--- config.mk ---
export PLATFORM = ihp-sg13g2
export DESIGN_NAME = bram_port_arbiter
export DESIGN_NICKNAME = d
export VERILOG_FILES = /design/src/rtl/bram_port_arbiter.sv
export SDC_FILE = /design/constraint.sdc
export NUM_CORES = 1
export LEC_CHECK = 0
export BUFFER_PORTS_ARGS = -buffer_cell sg13g2_buf_2
export CAP_MARGIN = 20
export CORE_AREA = 18 18 105 86
export DETAILED_ROUTE_END_ITERATION = 10
export DIE_AREA = 0 0 123 104
export PLACE_DENSITY = 0.9
export SLEW_MARGIN = 20
export SYNTH_ARGS = -nofsm -noshare
export SYNTH_HDL_FRONTEND = slang
export SYNTH_SLANG_ARGS = --single-unit
--- constraint.sdc ---
create_clock -name clk -period 2.1 [get_ports clk]
set_input_delay 0.21 -clock clk [delete_from_list [all_inputs] [get_ports clk]]
set_output_delay 0.21 -clock clk [all_outputs]
set_load 0.01 [all_outputs]
--- src/rtl/bram_port_arbiter.sv ---
// bram_port_arbiter: shares picture BRAM port A between the UART image loader
// (requester 0) and the filter write-back engine (requester 1). Bursts are granted
// round-robin with a cap on beats per grant. Read data is routed back through a
// tag pipeline that matches the BRAM read latency.
module bram_port_arbiter #(
    parameter int ADDR_W     = 19,
    parameter int DATA_W     = 18,
    parameter int RD_LATENCY = 2,
    parameter int MAX_BURST  = 64
) (
    input  logic              clk,
    input  logic              reset,
    input  logic              req0,
    input  logic              req1,
    input  logic              we0,
    input  logic              we1,
    input  logic              last0,
    input  logic              last1,
    input  logic [ADDR_W-1:0] addr0,
    input  logic [ADDR_W-1:0] addr1,
    input  logic [DATA_W-1:0] wdata0,
    input  logic [DATA_W-1:0] wdata1,
    output logic              ack0,
    output logic              ack1,
    output logic              gnt0,
    output logic              gnt1,
    output logic              rvalid0,
    output logic              rvalid1,
    output logic [DATA_W-1:0] rdata,
    output logic              bram_en,
    output logic              bram_we,
    output logic [ADDR_W-1:0] bram_addr,
    output logic [DATA_W-1:0] bram_din,
    input  logic [DATA_W-1:0] bram_dout
);

    localparam int CNT_W = (MAX_BURST > 1) ? $clog2(MAX_BURST) : 1;

    typedef enum logic [1:0] {
        IDLE = 2'd0,
        OWN0 = 2'd1,
        OWN1 = 2'd2
    } state_t;

    state_t                r_state;
    state_t                w_nextState;
    logic                  r_lastServed;
    logic [CNT_W-1:0]      r_burstCnt;
    logic [RD_LATENCY-1:0] r_rdValid;
    logic [RD_LATENCY-1:0] r_rdTag;

    logic w_ack0;
    logic w_ack1;
    logic w_accept;
    logic w_beatWe;
    logic w_beatLast;
    logic w_capHit;
    logic w_grantEnd;

    // The owner's pending beat is accepted in the same cycle it is presented.
    assign w_ack0     = (r_state == OWN0) && req0;
    assign w_ack1     = (r_state == OWN1) && req1;
    assign w_accept   = w_ack0 || w_ack1;
    assign w_beatWe   = (r_state == OWN1) ? we1 : we0;
    assign w_beatLast = (r_state == OWN1) ? last1 : last0;
    assign w_capHit   = (r_burstCnt == CNT_W'(MAX_BURST - 1));
    assign w_grantEnd = w_accept && (w_beatLast || w_capHit);

    assign ack0 = w_ack0;
    assign ack1 = w_ack1;
    assign gnt0 = (r_state == OWN0);
    assign gnt1 = (r_state == OWN1);

    // State register for the grant FSM.
    always_ff @(posedge clk or negedge reset) begin
        if (!reset) begin
            r_state <= IDLE;
        end else begin
            r_state <= w_nextState;
        end
    end

    // Next-state: arbitrate in IDLE, release the port when the burst ends or hits the cap.
    always_comb begin
        w_nextState = r_state;
        case (r_state)
            IDLE: begin
                if (req0 && req1) begin
                    w_nextState = r_lastServed ? OWN0 : OWN1;
                end else if (req0) begin
                    w_nextState = OWN0;
                end else if (req1) begin
                    w_nextState = OWN1;
                end
            end
            OWN0, OWN1: begin
                if (w_grantEnd) begin
                    w_nextState = IDLE;
                end
            end
            default: w_nextState = IDLE;
        endcase
    end

    // Track beats in the current grant and remember who was served last for the tie-break.
    always_ff @(posedge clk or negedge reset) begin
        if (!reset) begin
            r_lastServed <= 1'b1;
            r_burstCnt   <= '0;
        end else if (w_grantEnd) begin
            r_lastServed <= (r_state == OWN1);
            r_burstCnt   <= '0;
        end else if (w_accept) begin
            r_burstCnt   <= r_burstCnt + CNT_W'(1);
        end
    end

    // Port mux: the owner's address/data are always presented; enable only on an accepted beat.
    always_comb begin
        bram_en   = w_accept;
        bram_we   = w_accept && w_beatWe;
        bram_addr = '0;
        bram_din  = '0;
        case (r_state)
            OWN0: begin
                bram_addr = addr0;
                bram_din  = wdata0;
            end
            OWN1: begin
                bram_addr = addr1;
                bram_din  = wdata1;
            end
            default: begin
                bram_addr = '0;
                bram_din  = '0;
            end
        endcase
    end

    // Read-return pipeline: one slot per cycle of BRAM latency, carrying valid and requester tag.
    always_ff @(posedge clk or negedge reset) begin
        if (!reset) begin
            r_rdValid <= '0;
            r_rdTag   <= '0;
        end else begin
            r_rdValid[0] <= w_accept && !w_beatWe;
            r_rdTag[0]   <= (r_state == OWN1);
            for (int i = 1; i < RD_LATENCY; i++) begin
                r_rdValid[i] <= r_rdValid[i-1];
                r_rdTag[i]   <= r_rdTag[i-1];
            end
        end
    end

    assign rvalid0 = r_rdValid[RD_LATENCY-1] && !r_rdTag[RD_LATENCY-1];
    assign rvalid1 = r_rdValid[RD_LATENCY-1] &&  r_rdTag[RD_LATENCY-1];
    assign rdata   = bram_dout;

endmodule

Word-level counts from Yosys, hierarchy flattened
Cells that the tools add are included.
{ "word_totals": {"register_bits": 13, "input_bits": 100, "output_inout_bits": 63, "wordCells": 39} }
{ "op_classes": {"n_addsub": 1, "eq_ne": 5, "n_mux": 12, "reduce_logical": 16} }
{ "op_table": {"columns": ["op", "count"], "rows": [
  ["$pmux 19 s2", 1],
  ["$pmux 18 s2", 1],
  ["$mux 6", 2],
  ["$mux 2", 5],
  ["$logic_and 1x1->1", 8],
  ["$add 6x1->6 const B", 1],
  ["$eq 6x6->1 const B", 1],
  ["$ne 4x4->1 const B", 1],
  ["$pmux 2 s2", 1],
  ["$eq 2x1->1 const B", 1],
  ["$eq 2x2->1 const B", 1],
  ["$logic_not 1->1", 2],
  ["$logic_not 2->1", 1],
  ["$logic_or 1x1->1", 2],
  ["$mux 1", 2],
  ["$ne 2x2->1 const B", 1],
  ["$reduce_and 2->1", 1],
  ["$reduce_bool 2->1", 1],
  ["$reduce_or 2->1", 1]
]} }

Longest topological paths before layout
Gate-level depths: netlist (run 1).
{ "logic_depth": {"depth_word": 6, "depth_mapped": 6, "ltp_nobuf": 4} }

Least setup slack after synthesis (run 1)
No wires, ideal clock.
{ "synth_path": {"kind": "register to output", "start": "register r_state[1]", "end": "output port bram_din[10]", "t_arrival_ps": 735, "required_ps": 1890, "path_slack_ps": 1155, "path_stages_with_launch": 6, "path_buffers": 2, "path_cell_list": "dfrbpq_1 > nor2b_1 > buf_4 > buf_1 > a22oi_1 > inv_1"} }
{ "synth_between": {"elab_chain_len": 2, "word_cells_on_any_way": 3, "cone_classes": "eq/ne (2); mux (1)"} }
{ "synth_rtl": {"columns": ["element", "line_no", "rtl"], "rows": [
  ["from (decl)", "45", "state_t r_state;"],
  ["from (signal assigned)", "79", "r_state <= w_nextState;"],
  ["$eq 2x2->1", null, null],
  ["named net gnt1", "26", "output logic gnt1,"],
  ["$pmux 18 s2", "124", "case (r_state)"],
  ["to (decl)", "33", "output logic [DATA_W-1:0] bram_din,"]
]} }
The timed path passes the listed nets, and every way through them passes these cells.

Final worst setup path (run 1)
{ "layout_path": {"start": "register r_state[1]", "end": "output port bram_din[8]"} }
{ "layout_between": {"elab_chain_len": 2, "word_cells_on_any_way": 3, "cone_classes": "eq/ne (2); mux (1)"} }
{ "layout_rtl": {"columns": ["element", "line_no"], "rows": [
  ["$eq 2x2->1 / $eq 2x1->1 (equally long branches)", "124"],
  ["$pmux 18 s2 *", "124"]
]} }
Mark *: on every way between the ends. The rest lies on a longest branch, timed or not.

==> metrics.cfg, run 1 <==
[worst_setup_path]
critPathKind = register to output pin
r2r_slack_ps = 1000
crit_start = r_state[1]
reg2regPathDepth = 5
rr_endpoint = r_state[1]
critPathArrivalTime_ps = 1270
critical_path_required_ps = 1890
r2r-start = r_state[1]
cp-end-kind = output pin
crit_path_max_fanout = 8
endpoint = bram_din[8]
startpoint_type = register

[layout]
drive_above_1_share = 0.447
design_area_um2 = 3090
antenna_cells = 0
syn_to_final_growth_pct = 53.7
final_common_cell = buf_2
num-fill-cells = 316
final_cell_mix = buf_2 (126), inv_1 (47), a22oi_1 (38)
fin_nets = 392

[synthesis]
yosys.area_share.simple = 0.159
synth-seq-cells = 13
synth_mux_area_frac = 0.0181
syn_area_um2 = 2010
syn_inst = 175
yosys.cell_types.count = 20
synth-xor-area-share = 0.0145
avgSynthCellArea_um2 = 11.5
synth_comb_area_leader = compound AO/OA/AOI/OAI gates
synthesis.nets = 275
ys_warn_count = 1
synth_compound_area_frac = 0.259
ys_seq_area_frac = 0.317

[drt]
wl_metal4_um = 152
wl_metal2_um = 3730
drt-total-wl_um = 6960
drtPass1Iterations = 4
drc_errors = 0
wl_metal3_um = 3080
wl_per_cell_um = 23.9
routed_via_density = 5.09
dr.first_iter.drc_count = 73
antenna_left = 0
vias = 1481

[global_routing]
track_usage = 0.0712
overflow = 0
antenna_found_initial = 0
grt_max_degree = 9
grt_pass1_wl_um = 10300
grt_pass1_vias = 1560

[placement]
io_buffers = 126
place.gp.congestion = 0.617
dp_hpwl_um = 6260
dpl_cell_area_um2 = 3040

[power]
ir_worst_vdd_mv = 5.61
p_leak_nw = 177
p_per_area_nw_per_um2 = 463

[cts]
cts_buffers = 3
htree_num_levels = 1
cts_setup_buffers = 0
holdBufCountCts = 0
clock-sinks = 13
cts_tree = built
root_buffer = buf_4
clock_latency_ps = 170
clock_path_buffers = 2
cts_resized = 0
cts.clk_slew.worst_paths_ps = 50

[die]
die_h_um = 104
nWellTaps = 0
rows = 17
core_um2 = 5550
die_x_um = 123
dieArea_um2 = 12800
start_util = 0.362
ios = 163

[sta]
post-route-min-period_ps = 1480
finClkSkew_ps = 2.76
slew_violations = 0
drv_fanout = 0
tightest_slew_ps = 230
max_freq_ghz = 0.677
grt_setup_unrepaired = no
final-setup-viol-count = 0
hold_viol = 0
fin_setup_tns_ps = 0
maxSlewHeadroom = 0.908
fin_crit_sh = 0.703

[min_path]
worstHoldStart = r_rdValid[0]
hp-class = register to register

[flow_run]
cap_violations = 0

[run_status]
status = complete, no violations

## cells by family after synthesis
| kind of cell | after synthesis |
|---|---|
| multiplexers | 2 |
| AO/OA/AOI/OAI | 49 |
| XOR/XNOR | 2 |
| flip-flops | 13 |
| buffers and inverters | 74 |
| AND/OR/NAND/NOR | 35 |
## per-layer routing
layer | vias up | global-route usage | part of all wire
Metal2 | 645 | 0.176 | 0.54
Metal3 | 34 | 0.116 | 0.44
Metal1 | 802 | - | -
Metal4 | 0 | 0.00150 | 0.022
Metal5 | - | 0 | 0
## sequential cells by signal, summed over array words and instances (netlist names)
register / cells
r_burstCnt: 6
r_lastServed: 1
r_rdTag: 2
r_rdValid: 2
r_state: 2
## critical path, cell delays in order (launching register included)
cell,delay (ps)
dfrbpq_1,220
nor2b_1,230
buf_1,220
buf_1,190
a22oi_1,100
inv_1,50
buf_2,90
## synthesized netlist by cell type, drive strengths merged
master,number,area (µm²)
buf,28,216
and2,6,54.4
nand2,9,65.3
dfrbpq,13,637
nand4,4,43.5
a22oi,38,412
a21o,2,25.4
nor2,5,36.3
nand3b,2,25.4
xnor2,2,29.0
nor2b,4,36.3
nand2b,1,9.07
nand3,3,27.2
inv,46,250
mux2,2,36.3
nor4,1,21.8
a21oi,2,18.1
o21ai,7,63.5
## power by group
group          internal [mW]  switching [mW]
clock                 0.0540          0.0492
combinational          0.387           0.461
sequential             0.448          0.0310
## cell type report
cell class / count / area, µm² / share of cell area
clock inverter: 1 / 5.44 / 0.00176
timing repair buffer: 140 / 1240 / 0.403
inverter: 46 / 250 / 0.0811
clock buffer: 3 / 43.5 / 0.0141
sequential: 13 / 637 / 0.206
multi-input combinational: 88 / 905 / 0.293
## worst min path at each step
stage                    to  cells after the start
2_1_floorplan    r_rdTag[1]                      0
4_1_cts        r_rdValid[1]                      0
6_report       r_rdValid[1]                      0
5_1_grt        r_rdValid[1]                      0
3_3_place_gp   r_rdValid[1]                      0
3_5_place_dp     r_rdTag[1]                      0
## metrics by stage
stage	setup slack [ps]	util	power, mW	hold WS [ps]	instances
floorplan	1150	-	0.959	184	175
global placement	874	0.547	1.31	186	287
detailed placement	813	0.547	1.33	185	287
CTS	612	0.556	1.44	198	291
global route	482	0.556	1.54	208	291
finish	623	0.556	1.43	196	291
Note: power is estimated with default switching activity, not from simulation.
==> run 2: changes to the inputs <==
- CORE_AREA: 18 18 105 86 -> 18 18 107 88
- DIE_AREA: 0 0 123 104 -> 0 0 125 106
- PLACE_DENSITY: 0.9 -> 0.86
- clock period: 2.1 -> 1.55 ns (I/O delays scaled with it)
==> metrics.cfg, run 2 (same netlist as run 1, synthesis figures left out) <==
[run_status]
status = complete, no violations

[worst_setup_path]
startpoint_type = register
r2r-start = r_state[1]
reg2regPathDepth = 5
critPathArrivalTime_ps = 1240
cp-end-kind = output pin
critical_path_required_ps = 1390
crit_start = r_state[1]
critPathKind = register to output pin
crit_path_max_fanout = 8

[layout]
largest_register = r_burstCnt
fin_nets = 393
stdcell_count = 292
syn_to_final_growth_pct = 54.4
antenna_cells = 0
final_cell_mix = buf_2 (128), inv_1 (47), a22oi_1 (38)
largest_reg_flops = 6
final_common_cell = buf_2
design_area_um2 = 3100
drive_above_1_share = 0.455

[flow_run]
cap_violations = 0

[global_routing]
grt_pass1_vias = 1509
grt_pass1_wl_um = 10500
track_usage = 0.0721
grt_max_degree = 9
overflow = 0
antenna_found_initial = 0

[cts]
cts_tree = built
root_buffer = buf_4
clock_latency_ps = 180
cts_setup_buffers = 0
cts.clk_slew.worst_paths_ps = 50
holdBufCountCts = 0
clock_path_buffers = 2
clock-sinks = 13
htree_num_levels = 1
cts_resized = 0
cts_buffers = 3

[power]
p_leak_nw = 199
p_comb_frac = 0.592
ir_worst_vdd_mv = 9.77
p_int_mw = 1.22
swShare = 0.378
switchingPower_mw = 0.739
p_per_area_nw_per_um2 = 631
seqPwrFrac = 0.335
clkPwrFrac = 0.073

[die]
die_x_um = 125
ios = 163
core_um2 = 6010
dieArea_um2 = 13300
rows = 18
nWellTaps = 0
die_h_um = 106
start_util = 0.334

[drt]
wl_per_cell_um = 24.7
dr.first_iter.drc_count = 130
drc_errors = 0
antenna_left = 0
vias = 1489
drtPass1Iterations = 4
routed_via_density = 5.10
drt-total-wl_um = 7210

[min_path]
hp-class = primary input to register
worstHoldStart = req0
worst_hold_path.num_cells = 3

[sta]
max_freq_ghz = 0.717
tightest_slew_ps = 337
drv_fanout = 0
finClkSkew_ps = 4.40
slew_violations = 0
post-route-min-period_ps = 1400
fin_setup_tns_ps = 0
grt_setup_unrepaired = no
maxSlewHeadroom = 0.866
fin_crit_sh = 0.900
hold_viol = 0
final-setup-viol-count = 0

[placement]
dp.cells = 288
place.gp.congestion = 0.598
dp_hpwl_um = 6430
io_buffers = 126
dpl_cell_area_um2 = 3050

==> run 2: critical path: stages (launching register included) <==
cell      delay [ps]
dfrbpq_1         220
nor2b_2          220
buf_1            190
buf_1            190
a22oi_1          110
inv_1             40
buf_2             90
==> run 2: area by class of cell <==
| type | count | area, µm² |
|---|---|---|
| Multi-Input combinational cell | 88 | 909 |
| Timing Repair Buffer | 141 | 1260 |
| Clock buffer | 3 | 43.5 |
| Sequential cell | 13 | 637 |
| Fill cell | 370 | 2910 |
| Clock inverter | 1 | 5.44 |
| Inverter | 46 | 250 |
==> run 2: final timing paths <==
kind | slack (ps) | to
min in group asynchronous | 200 | r_rdTag[0]
hold / removal | 170 | r_state[0]
setup reg to reg | 380 | r_burstCnt[3]
setup / recovery | 150 | bram_addr[14]
max in group asynchronous | 1060 | r_burstCnt[3]
hold reg to reg | 200 | r_rdValid[1]
==> run 2: stage by stage <==
| step | total power [mW] | hold slack [ps] | util | setup WS, ps |
|---|---|---|---|---|
| finish | 1.96 | 170 | 0.516 | 155 |
| CTS | 1.96 | 174 | 0.515 | 68.9 |
| global route | 2.11 | 185 | 0.516 | 45.1 |
| global placement | 1.79 | 184 | 0.507 | 319 |
| floorplan | 1.30 | 184 | - | 633 |
| detailed placement | 1.81 | 184 | 0.507 | 269 |
==> run 2: metal layers <==
layer	global-route usage	vias up	routed length (µm)
Metal3	0.107	40	3100
Metal2	0.193	645	3950
Metal4	0.00148	0	156
Metal1	-	804	-
Metal5	0	-	0
==> run 2: power by group through the flow <==
stage / Combinational (mW) / Clock, mW / Sequential, mW
floorplan: 0.654 / 0 / 0.645
detailed placement: 1.15 / 0 / 0.659
CTS: 1.16 / 0.148 / 0.652
global route: 1.28 / 0.161 / 0.662
global placement: 1.13 / 0 / 0.655
finish: 1.16 / 0.143 / 0.654
==> run 3: changes to the inputs <==
==> constraint.sdc (replaced) <==
create_clock -name clk -period 1.55 [get_ports clk]
set_input_delay 0.0775 -clock clk [delete_from_list [all_inputs] [get_ports clk]]
set_output_delay 0.0775 -clock clk [all_outputs]
set_load 0.01 [all_outputs]
==> metrics.cfg, run 3 (same netlist as run 1, synthesis figures left out) <==
[power]
seqPwrFrac = 0.334
power_mw = 1.95
p_int_mw = 1.21
ir_worst_vdd_mv = 4.32
p_per_area_nw_per_um2 = 629
p_leak_nw = 197
swShare = 0.380
clkPwrFrac = 0.073
switchingPower_mw = 0.741
p_comb_frac = 0.594

[sta]
fin_setup_tns_ps = 0
hold_viol = 0
fin_crit_sh = 0.886
drv_fanout = 0
slew_violations = 0
finClkSkew_ps = 5.01
grt_setup_unrepaired = no
post-route-min-period_ps = 1370
tightest_slew_ps = 257
maxSlewHeadroom = 0.897
max_freq_ghz = 0.728
final-setup-viol-count = 0

[drt]
drt-total-wl_um = 7070
antenna_left = 0
drc_errors = 0
routed_via_density = 5.18
wl_metal2_um = 3790
wl_metal4_um = 75
wl_metal3_um = 3210
wl_per_cell_um = 24.1
vias = 1518
dr.first_iter.drc_count = 111
drtPass1Iterations = 4

[die]
die_x_um = 125
start_util = 0.334
nWellTaps = 0
ios = 163
core_um2 = 6010
rows = 18
dieArea_um2 = 13300
die_h_um = 106

[cts]
htree_num_levels = 1
cts_setup_buffers = 0
clock-sinks = 13
cts.clk_slew.worst_paths_ps = 50
clock_latency_ps = 170
holdBufCountCts = 0
clock_path_buffers = 2
cts_buffers = 3
root_buffer = buf_4
cts_resized = 0
cts_tree = built

[layout]
syn_to_final_growth_pct = 54.5
drive_above_1_share = 0.447
antenna_cells = 0
largest_reg_flops = 6
final_common_cell = buf_2
largest_register = r_burstCnt
stdcell_count = 293
final_cell_mix = buf_2 (127), inv_1 (47), a22oi_1 (38)
fin_nets = 394
num-fill-cells = 381
fin_util = 0.516

[global_routing]
grt_pass1_wl_um = 10700
antenna_found_initial = 0
grt_pass1_vias = 1544
overflow = 0
grt_max_degree = 9
track_usage = 0.0714

[worst_setup_path]
cp-end-kind = output pin
critPathArrivalTime_ps = 1300
critPathKind = register to output pin
crit_path_max_fanout = 8
startpoint_type = register
critical_path_required_ps = 1470

[flow_run]
cap_violations = 0

[placement]
dp.cells = 289
io_buffers = 126
place.gp.congestion = 0.596
dp_hpwl_um = 6350

[run_status]
status = complete, no violations

[min_path]
hp-class = primary input to asynchronous set/reset pin

[run 3: power by group through the flow]
stage | registers (mW) | logic [mW] | clock network, mW
after floorplan | 0.645 | 0.654 | 0
after global placement | 0.652 | 1.14 | 0
after detailed placement | 0.658 | 1.16 | 0
after CTS | 0.651 | 1.17 | 0.145
after global routing | 0.659 | 1.29 | 0.159
final | 0.651 | 1.16 | 0.142
[run 3: per-stage QoR]
stage          cell area (µm²)  hold slack [ps]  setup WS (ps)
2_1_floorplan             2010              175            633
3_3_place_gp              3050              155            428
3_5_place_dp              3050              155            366
4_1_cts                   3100             94.2            174
5_1_grt                   3100             87.1           19.0
6_report                  3100             94.4            176
[run 3: path summary, 6_finish.rpt]
| check | from | end | slack [ps] | depth (start not counted) |
|---|---|---|---|---|
| max in group asynchronous | reset | r_burstCnt[1] | 1060 | 3 |
| min in group clk | req0 | r_state[0] | 110 | 3 |
| worst max register to register | r_state[0] | r_burstCnt[0] | 400 | 5 |
| worst max-delay path | r_state[1] | bram_din[16] | 180 | 7 |
| worst min-delay path | reset | r_rdValid[0] | 90 | 1 |
| worst min register to register | r_rdValid[0] | r_rdValid[1] | 200 | 0 |
[run 3: worst max-delay path, cell delays in order, from the launching register on]
cell,delay [ps]
dfrbpq_1,220
nor2b_1,220
buf_2,180
buf_1,110
buf_1,160
a22oi_1,110
inv_1,40
buf_2,80
[run 3: cell type report]
cell class              count  area [µm²]  area share
multi-input cells          88         905       0.292
clock buffers               3        43.5      0.0140
clock inverters             1        5.44     0.00175
flip-flops and latches     13         637       0.205
repair buffers            142        1260       0.406
inverters                  46         250      0.0807
[run 3: metal layers]
metal   GRT usage  up-vias  part of all wire
Metal3      0.112       26              0.45
Metal4    0.00148        0             0.011
Metal2      0.183      686              0.54
Metal1          -      806                 -
Metal5          0        -                 0
